**config.mk**
```make
export PLATFORM = ihp-sg13g2
export DESIGN_NAME = uartb_rx_burst_flat
export DESIGN_NICKNAME = d
export VERILOG_FILES = /design/src/rtl/uartb_pkg.sv /design/src/rtl/uartb_rx_burst_if.sv /design/src/rtl/uartb_baud_tick.sv /design/src/rtl/uartb_rx_burst.sv /design/src/flat_wrapper.sv
export SDC_FILE = /design/constraint.sdc
export NUM_CORES = 1
export LEC_CHECK = 0
export BUFFER_PORTS_ARGS = -buffer_cell sg13g2_buf_2
export CORE_ASPECT_RATIO = 0.7
export CORE_MARGIN = 18
export CORE_UTILIZATION = 41
export DETAILED_ROUTE_END_ITERATION = 8
export PLACE_DENSITY = 0.66
export SYNTH_ARGS = -nofsm -noshare
export SYNTH_HDL_FRONTEND = slang
export SYNTH_HIERARCHICAL = 1
export SYNTH_SLANG_ARGS = --single-unit
```
**constraint.sdc**
```tcl
create_clock -name clk -period 1.4 [get_ports clk]
set_input_delay 0.21 -clock clk [delete_from_list [all_inputs] [get_ports clk]]
set_output_delay 0.21 -clock clk [all_outputs]
set_load 0.05 [all_outputs]
```
**src/rtl/uartb_pkg.sv**
```systemverilog
// Shared definitions for the burst-capable UART receive path: FSM encoding,
// oversampling ratio, configuration-bus field positions and word packing helper.
package uartb_pkg;

  typedef enum logic [1:0] {
    IDLE  = 2'd0,
    START = 2'd1,
    DATA  = 2'd2,
    STOP  = 2'd3
  } rx_state_t;

  localparam int OVERSAMPLE     = 16;
  localparam int BYTES_PER_WORD = 4;
  localparam int CFG_MODE_BIT   = 31;
  localparam int CFG_DIV_MSB    = 8;

  localparam logic MODE_NORMAL = 1'b0;
  localparam logic MODE_BURST  = 1'b1;

  // Writes byte b into little-endian lane 'lane' of word w.
  function automatic logic [31:0] lane_insert(input logic [31:0] w,
                                              input logic [1:0]  lane,
                                              input logic [7:0]  b);
    logic [31:0] r;
    r = w;
    r[lane*8 +: 8] = b;
    return r;
  endfunction

endpackage

```
**src/rtl/uartb_rx_burst_if.sv**
```systemverilog
// CPU/line-side bundle of the burst UART receiver: serial input, shared config
// write, read strobe and the received-word status outputs.
interface uartb_rx_burst_if;

  logic        rxd;
  logic [31:0] d;
  logic        wrbaud;
  logic        rd;
  logic [31:0] q;
  logic [2:0]  nbytes;
  logic        dv;
  logic        ferr;
  logic        ovf;
  logic        busy;

  modport master (
    output rxd, d, wrbaud, rd,
    input  q, nbytes, dv, ferr, ovf, busy
  );

  modport slave (
    input  rxd, d, wrbaud, rd,
    output q, nbytes, dv, ferr, ovf, busy
  );

endinterface

```
**src/rtl/uartb_baud_tick.sv**
```systemverilog
// Oversampling tick generator: one-clk tick every (div+1) clocks, registered.
// restart zeroes the phase so the first tick lands div+1 clocks later.
module uartb_baud_tick #(
  parameter int W = 9
) (
  input  logic         clk,
  input  logic         rst_n,
  input  logic [W-1:0] div,
  input  logic         restart,
  output logic         tick
);

  logic [W-1:0] cnt;

  always_ff @(posedge clk or negedge rst_n) begin
    if (!rst_n) begin
      cnt  <= '0;
      tick <= 1'b0;
    end else if (restart) begin
      cnt  <= '0;
      tick <= 1'b0;
    end else if (cnt == div) begin
      cnt  <= '0;
      tick <= 1'b1;
    end else begin
      cnt  <= cnt + 1'b1;
      tick <= 1'b0;
    end
  end

endmodule

```
**src/rtl/uartb_rx_burst.sv**
```systemverilog
// 8N1 receiver, 16x oversampled; byte (normal) or 4-byte little-endian word (burst) to q, dv one clk after stop sample.
// No backpressure: completion while dv is set raises ovf and drops data. UARTB_RX_TIMEOUT_EN adds idle flush of partial bursts.
module uartb_rx_burst
  import uartb_pkg::*;
#(
  parameter logic [CFG_DIV_MSB:0] DIV_RESET = 9'd7
`ifdef UARTB_RX_TIMEOUT_EN
  , parameter int TIMEOUT_BITS = 40
`endif
) (
  input  logic             clk,
  input  logic             rst_n,
  uartb_rx_burst_if.slave  bus
);

  logic                 rxd_s1, rxd_s2, rxd_d;
  logic [CFG_DIV_MSB:0] divider, div_active;
  logic                 mode;
  rx_state_t            state;
  logic [3:0]           tick_cnt;
  logic [2:0]           bit_cnt;
  logic [7:0]           shreg;
  logic                 acc_vld;
  logic [7:0]           acc_byte;
  logic                 fe_vld;
  logic [1:0]           idx;
  logic [31:0]          lane_buf;
  logic [31:0]          q_r;
  logic [2:0]           nbytes_r;
  logic                 dv_r, ferr_r, ovf_r;
  logic                 tick, start_det, mode_chg, flush;
  logic                 cmpl, lane_wr;
  logic [31:0]          cmpl_word;
  logic [2:0]           cmpl_n;
  logic                 cfg_unused;

  assign cfg_unused = ^bus.d[CFG_MODE_BIT-1:CFG_DIV_MSB+1];

  always_ff @(posedge clk or negedge rst_n) begin
    if (!rst_n) begin
      rxd_s1 <= 1'b1;
      rxd_s2 <= 1'b1;
      rxd_d  <= 1'b1;
    end else begin
      rxd_s1 <= bus.rxd;
      rxd_s2 <= rxd_s1;
      rxd_d  <= rxd_s2;
    end
  end

  assign start_det = (state == IDLE) && rxd_d && !rxd_s2;
  assign mode_chg  = bus.wrbaud && (bus.d[CFG_MODE_BIT] != mode);

  always_ff @(posedge clk or negedge rst_n) begin
    if (!rst_n) begin
      divider    <= DIV_RESET;
      mode       <= MODE_NORMAL;
      div_active <= DIV_RESET;
    end else begin
      if (bus.wrbaud) begin
        divider <= bus.d[CFG_DIV_MSB:0];
        mode    <= bus.d[CFG_MODE_BIT];
      end
      // Frame timing is frozen at start-bit detection; config writes apply to the next frame.
      if (start_det) begin
        div_active <= divider;
      end
    end
  end

  uartb_baud_tick #(
    .W(CFG_DIV_MSB + 1)
  ) u_tick (
    .clk     (clk),
    .rst_n   (rst_n),
    .div     (div_active),
    .restart (start_det),
    .tick    (tick)
  );

  always_ff @(posedge clk or negedge rst_n) begin
    if (!rst_n) begin
      state    <= IDLE;
      tick_cnt <= '0;
      bit_cnt  <= '0;
      shreg    <= '0;
      acc_vld  <= 1'b0;
      acc_byte <= '0;
      fe_vld   <= 1'b0;
    end else begin
      acc_vld <= 1'b0;
      fe_vld  <= 1'b0;
      case (state)
        IDLE: begin
          if (start_det) begin
            state    <= START;
            tick_cnt <= '0;
            bit_cnt  <= '0;
          end
        end
        START: begin
          if (tick) begin
            if (tick_cnt == 4'(OVERSAMPLE/2 - 1)) begin
              tick_cnt <= '0;
              state    <= rxd_s2 ? IDLE : DATA;
            end else begin
              tick_cnt <= tick_cnt + 1'b1;
            end
          end
        end
        DATA: begin
          if (tick) begin
            tick_cnt <= tick_cnt + 1'b1;
            if (tick_cnt == 4'(OVERSAMPLE - 1)) begin
              shreg   <= {rxd_s2, shreg[7:1]};
              bit_cnt <= bit_cnt + 1'b1;
              if (bit_cnt == 3'd7) begin
                state <= STOP;
              end
            end
          end
        end
        STOP: begin
          if (tick) begin
            tick_cnt <= tick_cnt + 1'b1;
            if (tick_cnt == 4'(OVERSAMPLE - 1)) begin
              state <= IDLE;
              if (rxd_s2) begin
                acc_vld  <= 1'b1;
                acc_byte <= shreg;
              end else begin
                fe_vld <= 1'b1;
              end
            end
          end
        end
        default: state <= IDLE;
      endcase
    end
  end

`ifdef UARTB_RX_TIMEOUT_EN
  localparam int TO_TICKS = TIMEOUT_BITS * OVERSAMPLE;
  localparam int TO_W     = $clog2(TO_TICKS + 1);

  logic [TO_W-1:0] to_cnt;

  always_ff @(posedge clk or negedge rst_n) begin
    if (!rst_n) begin
      to_cnt <= '0;
      flush  <= 1'b0;
    end else begin
      flush <= 1'b0;
      if (state != IDLE || mode != MODE_BURST || idx == 2'd0 || acc_vld) begin
        to_cnt <= '0;
      end else if (tick) begin
        if (to_cnt == TO_W'(TO_TICKS - 1)) begin
          to_cnt <= '0;
          flush  <= 1'b1;
        end else begin
          to_cnt <= to_cnt + 1'b1;
        end
      end
    end
  end
`else
  assign flush = 1'b0;
`endif

  // A mode change in the same cycle discards whatever the receiver hands over.
  always_comb begin
    cmpl      = 1'b0;
    lane_wr   = 1'b0;
    cmpl_word = '0;
    cmpl_n    = '0;
    if (!mode_chg) begin
      if (acc_vld) begin
        if (mode == MODE_NORMAL) begin
          cmpl      = 1'b1;
          cmpl_word = {24'h0, acc_byte};
          cmpl_n    = 3'd1;
        end else if (idx == 2'(BYTES_PER_WORD - 1)) begin
          cmpl      = 1'b1;
          cmpl_word = lane_insert(lane_buf, idx, acc_byte);
          cmpl_n    = 3'(BYTES_PER_WORD);
        end else begin
          lane_wr = 1'b1;
        end
      end else if (flush) begin
        cmpl      = 1'b1;
        cmpl_word = lane_buf;
        cmpl_n    = {1'b0, idx};
      end
    end
  end

  always_ff @(posedge clk or negedge rst_n) begin
    if (!rst_n) begin
      idx      <= '0;
      lane_buf <= '0;
      q_r      <= '0;
      nbytes_r <= '0;
      dv_r     <= 1'b0;
      ferr_r   <= 1'b0;
      ovf_r    <= 1'b0;
    end else begin
      if (mode_chg || cmpl) begin
        idx      <= '0;
        lane_buf <= '0;
      end else if (lane_wr) begin
        lane_buf <= lane_insert(lane_buf, idx, acc_byte);
        idx      <= idx + 1'b1;
      end

      // A read landing with a completion frees the register, so the new word is taken.
      if (cmpl) begin
        if (!(dv_r && !bus.rd)) begin
          q_r      <= cmpl_word;
          nbytes_r <= cmpl_n;
          dv_r     <= 1'b1;
        end
      end else if (bus.rd) begin
        dv_r <= 1'b0;
      end

      if (cmpl && dv_r && !bus.rd) begin
        ovf_r <= 1'b1;
      end else if (bus.rd) begin
        ovf_r <= 1'b0;
      end

      if (fe_vld) begin
        ferr_r <= 1'b1;
      end else if (bus.rd) begin
        ferr_r <= 1'b0;
      end
    end
  end

  assign bus.q      = q_r;
  assign bus.nbytes = nbytes_r;
  assign bus.dv     = dv_r;
  assign bus.ferr   = ferr_r;
  assign bus.ovf    = ovf_r;
  assign bus.busy   = (state != IDLE) || (idx != 2'd0);

endmodule

```
**src/flat_wrapper.sv**
```systemverilog
// flat-port wrapper written by rule: the top's interface ports become plain ports
module uartb_rx_burst_flat import uartb_pkg::*;
#(
  parameter logic [CFG_DIV_MSB:0] DIV_RESET = 9'd7

)
  (clk, rst_n, bus_rxd, bus_d, bus_wrbaud, bus_rd, bus_q, bus_nbytes, bus_dv, bus_ferr, bus_ovf, bus_busy);
  uartb_rx_burst_if bus_i ();
  input  logic clk;
  input  logic rst_n;
  input wire logic [$bits(bus_i.rxd)-1:0] bus_rxd;
  input wire logic [$bits(bus_i.d)-1:0] bus_d;
  input wire logic [$bits(bus_i.wrbaud)-1:0] bus_wrbaud;
  input wire logic [$bits(bus_i.rd)-1:0] bus_rd;
  output wire logic [$bits(bus_i.q)-1:0] bus_q;
  output wire logic [$bits(bus_i.nbytes)-1:0] bus_nbytes;
  output wire logic [$bits(bus_i.dv)-1:0] bus_dv;
  output wire logic [$bits(bus_i.ferr)-1:0] bus_ferr;
  output wire logic [$bits(bus_i.ovf)-1:0] bus_ovf;
  output wire logic [$bits(bus_i.busy)-1:0] bus_busy;
  assign bus_i.rxd = bus_rxd;
  assign bus_i.d = bus_d;
  assign bus_i.wrbaud = bus_wrbaud;
  assign bus_i.rd = bus_rd;
  assign bus_q = bus_i.q;
  assign bus_nbytes = bus_i.nbytes;
  assign bus_dv = bus_i.dv;
  assign bus_ferr = bus_i.ferr;
  assign bus_ovf = bus_i.ovf;
  assign bus_busy = bus_i.busy;
  uartb_rx_burst #(.DIV_RESET(DIV_RESET)) u_core (.clk(clk), .rst_n(rst_n), .bus(bus_i));
endmodule
```
-- After elaboration in Yosys (flattened, before gate mapping)
Cells that the tools add are included.
- register bits after elaboration: 131
- output and inout bits: 39
- word-level logic and storage cells: 132
- $add $sub $neg: 5
- eq/ne operators: 19
- shift-type cells: 2
- multiplexer cells: 57
- bitwise gates (word level): 1
- reduce and logical (&&, ||, !) cells: 26
- operator list (cell ; count):
    $mux 32 ; 6
    $neg 5->34 ; 1
    $shift 8x34->32 const A ; 1
    $shiftx 8x34->32 ; 1
    $bwmux 32 ; 1
    $mux 1 ; 23
    $mux 2 ; 11
    $mux 3 ; 7
    $mux 9 ; 2
    $mux 4 ; 4
    $reduce_bool 2->1 ; 7
    $ne 2x1->1 const B ; 6
    $pmux 4 s3 ; 1
    $add 9x1->9 const B ; 1
    $eq 9x9->1 ; 1
    $ne 2x2->1 const B ; 4
    $pmux 2 s4 ; 1
    $reduce_and 4->1 ; 2
    $reduce_and 8->1 ; 1
    $eq 2x2->1 const B ; 3
    $logic_and 1x1->1 ; 6
    $pmux 3 s2 ; 1
    $reduce_and 3->1 ; 2
    $add 4x1->4 const B ; 1
    other kinds (13) ; 16

-- Longest topological paths before layout
- depth after elaboration: 8
- gate-level depth with buffers: 8
- gate-level depth less buffers: 5

-- Hierarchy
The synthesis kept the hierarchy.
- modules (own cells, without submodules) (module ; instances ; cells an instance ; area an instance (um^2)):
    uartb_rx_burst ; 1 ; 451 ; 8876.0
    uartb_baud_tick ; 1 ; 49 ; 958.0

-- Worst setup path before layout
OpenSTA, ideal clock, no wires.
- path kind: flip-flop to flip-flop
- start: register u_core.tick_cnt[0]
- end: register u_core.acc_byte[0]
- library setup time: 122 ps
- arrival: 959 ps
- data required time: 1278 ps
- path slack: 319 ps
- stages on the path, launching flop included: 5
- path buffers: 1
- path through: dfrbpq_1 -> nand4_1 -> nor4_2 -> buf_8 -> mux2_1
- cells in the longest elaborated chain, start to end: 2
- RTL lines (item ; line ; text):
    from (decl) ; uartb_rx_burst.sv:20 ; logic [3:0] tick_cnt;
    from (signal assigned) ; uartb_rx_burst.sv:107 ; tick_cnt <= tick_cnt + 1'b1;
    from (signal assigned) ; uartb_rx_burst.sv:113 ; tick_cnt <= tick_cnt + 1'b1;
    from (signal assigned) ; uartb_rx_burst.sv:125 ; tick_cnt <= tick_cnt + 1'b1;
    $eq 4x4->1 ; uartb_rx_burst.sv:126 ; if (tick_cnt == 4'(OVERSAMPLE - 1)) begin
    $reduce_and 4->1 (no source line) ; - ;
    to (signal assigned) ; uartb_rx_burst.sv:130 ; acc_byte <= shreg;
    to (decl) ; uartb_rx_burst.sv:24 ; logic [7:0] acc_byte;
Every way passes these cells.
A chain may end at the register's enable or synchronous reset.

-- Worst setup path in the final report
- start: register u_core.state[0]
- end: output bus_busy
- cells in the longest elaborated chain, start to end: 2
- RTL lines (item ; line ; text):
    from (decl) ; uartb_rx_burst.sv:19 ; rx_state_t state;
    from (signal assigned) ; uartb_rx_burst.sv:105 ; state <= rxd_s2 ? IDLE : DATA;
    $reduce_bool 2->1 ; uartb_rx_burst.sv:245 ; assign bus.busy = (state != IDLE) || (idx != 2'd0);
    $logic_or 1x1->1 ; uartb_rx_burst.sv:245 ;
    to (decl) ; flat_wrapper.sv:20 ; output wire logic [$bits(bus_i.busy)-1:0] bus_busy;
Every way passes these cells.

==> metrics.cfg <==
[routing]
num_vias = 3864
drtIter0Drc = 176
wl_per_cell_um = 26.1
avgViaCountPerCell = 6.01
firstDrtPassIters = 4
drtAntennaViolNets = 0
drc = 0
routed_wl_um = 16800

[sta]
post-route-period-util = 0.926
max_freq_ghz = 0.772
whs_ns = 0.0363
fanout_violations = 1
setup_viol = 0
final_max_slew_viol_count = 0
tns_ns = 0
rsz0062_at_grt = no
clock_skew_ns = 0.00761
worst_slew_pin_slew_ns = 0.418
period_needed_ns = 1.30
hold_viol_final = 0
max-slew-margin-rel = 0.833

[logic_synthesis]
synth_compound_area_frac = 0.0786
ys_ff_latch = 122
synth_area_per_cell_um2 = 19.7
syn_nets = 537
synthDistinctLibCells = 31
syn_inst = 500
synth_xor_area_frac = 0.0339
synthMuxAreaShare = 0.0867
ys_warn_count = 5
syn-cell-area_um2 = 9830
seq_area_frac_synth = 0.608
synth-simple-area-share = 0.123
synth_comb_area_leader = simple AND/OR/NAND/NOR gates

[flow_run]
maxCapViolations = 0

[clock_network]
clk_latency_ns = 0.37
htreeDepth = 5
cts_buffer_depth = 3
root_buffer = buf_8
numCtsBuffers = 49
clk_pin_slew_ns = 0.02
cts_sinks = 122
cts_tree = done
postCtsSetupBuffers = 0

[layout]
mostFrequentLayoutCells = 122 x dfrbpq_1, 75 x inv_1, 69 x o21ai_1
final_common_cell = dfrbpq_1
syn_to_final_growth_pct = 22.5
antenna_cells = 0
layout-drive-gt1-share = 0.199
fillers = 1262
seqCellArea_um2 = 5980
final_net_count = 676
multi_input_area_um2 = 3180

[global_route]
grt_pass1_wl_um = 27100
grt.busiest_layer = Metal2
grt_max_degree = 17
antenna_found_initial = 0
grt_pass1_vias = 4247
grt_use_metal2 = 0.151
grt_overflow = 0
use_metal3 = 0.110
grt_use_metal4 = 0.00298
grtUsageTotal = 0.0646

[floorplanning]
die_h_um = 166
io_pins = 76
nWellTaps = 0
rows = 34
start_util = 0.414
die-area_um2 = 36600
coreArea_um2 = 23800
die_w_um = 221

[critical_path]
cp_max_fo = 8
crit_path_cell_trace = nor2_2, nand3_1, buf_2
crit_family = simple AND/OR/NAND/NOR gates
worst-path-buf-inv = 1
max_stage_delay_ns = 0.25
crit_path_end_kind = primary output
cp_data_required_time_ns = 1.19
crit_arrival_ns = 1.09
r2r_slack_ns = 0.13
cp_slowest_cell = dfrbpq_1
start_kind = flip-flop
critical_path_class = reg -> out

[pwr]
ir_worst_vdd_uv = 10400
p_leak_nw = 829
power.density_nw_per_um2 = 854

[hold_path]
min_path_type = in -> reg

[status]
status = finished with violations
violations = fanout limit

[placement]
gp_congestion = 0.457
dp_hpwl_um = 12000
io_buffers = 52

-- cells in the mapped netlist --
master,number,share of area
a21o_1,4,0.0052
a21oi_1,5,0.0046
a221oi_1,2,0.0030
a22oi_1,2,0.0022
and2_1,3,0.0028
and4_1,3,0.0044
buf_1,5,0.0037
buf_2,4,0.0037
buf_4,5,0.0074
buf_8,7,0.017
dfrbpq_1,122,0.61
inv_1,69,0.038
mux2_1,47,0.087
nand2_1,67,0.049
nand2b_1,4,0.0037
nand3_1,16,0.015
nand3b_1,1,0.0013
nand4_1,5,0.0055
nor2_1,8,0.0059
nor2b_1,4,0.0037
nor2b_2,1,0.0013
nor3_1,13,0.012
nor3_2,2,0.0033
nor4_1,1,0.0011
nor4_2,5,0.011
o21ai_1,69,0.064
or2_1,1,0.00092
or3_1,1,0.0013
tielo,1,0.00074
xnor2_1,14,0.021
xor2_1,9,0.013
-- where the power goes --
group	switching [mW]	internal, mW	total (mW)
Clock	1.30	3.39	4.69
Combinational	0.242	0.256	0.497
Sequential	0.146	4.95	5.10
-- registers in the layout, indices dropped and copies added, names as in the netlist, 2 cells and up --
name and cells:
u_core/divider 9, u_core/acc_byte 8, u_core/shreg 8, u_core/bit_cnt 3, u_core/div_active 9, u_core/lane_buf 24
u_core/state 2, u_core/idx 2, u_core/u_tick/cnt 9, u_core/bus.q 32, u_core/tick_cnt 4, u_core/bus.nbytes 2
-- worst reg2reg max path: cells and delay by family (launching register included) --
| kind | cells | stage delay [ns] |
|---|---|---|
| buf+inv | 3 | 0.34 |
| flops | 1 | 0.25 |
| simple gates | 2 | 0.24 |
| xor+xnor | 1 | 0.20 |
| compound gates | 1 | 0.10 |
-- worst paths after layout --
check                                 from                 end  cells after the start
max in group asynchronous            rst_n      u_core/acc_vld                      3
hold / removal                    bus_d[4]   u_core/divider[4]                      2
min in group asynchronous            rst_n  u_core/lane_buf[4]                      1
setup reg to reg               u_core/mode    u_core/bus.q[19]                      7
setup / recovery           u_core/state[0]            bus_busy                      3
hold reg to reg              u_core/rxd_s1       u_core/rxd_s2                      0
-- repair_timing --
item	in CTS	in global routing
hold buffers	2	0
resized for setup	0	5
hold endpoints to repair	2	0
endpoints found under the setup margin	0	14
-- area by class of cell --
cell class | count | share of cell area
multi-input combinational | 287 | 0.264
clock inverter | 6 | 0.00271
inverter | 69 | 0.0312
timing repair buffer | 109 | 0.0807
sequential | 122 | 0.496
tie | 1 | 0.000603
clock buffer | 49 | 0.125
-- cells by family (layout without fill, tap and decap cells) --
kind of cell / count (synthesis) / after routing
multiplexers: 47 / 47
buffers and inverters: 90 / 233
XOR/XNOR: 23 / 23
other: 1 / 1
AND/OR/NAND/NOR: 135 / 135
AO/OA/AOI/OAI: 82 / 82
flip-flops: 122 / 122
-- metrics by stage --
stage / total power [mW] / cell area [um2] / std cells / util / setup slack (ns)
2_1_floorplan: 5.45 / 9830 / 500 / - / 0.319
3_3_place_gp: 5.61 / 10400 / 584 / 0.440 / 0.150
3_5_place_dp: 5.62 / 10500 / 586 / 0.440 / -0.0144
4_1_cts: 10.3 / 12000 / 643 / 0.506 / 0.00774
5_1_grt: 10.6 / 12000 / 643 / 0.507 / 0.0127
6_report: 10.3 / 12000 / 643 / 0.507 / 0.104
-- layer usage --
layer,wire [um],share of wire
Metal2,8610,0.51
Metal3,7840,0.47
Metal4,333,0.020
Metal5,0,0
Note: power is estimated with default switching activity, not from simulation.
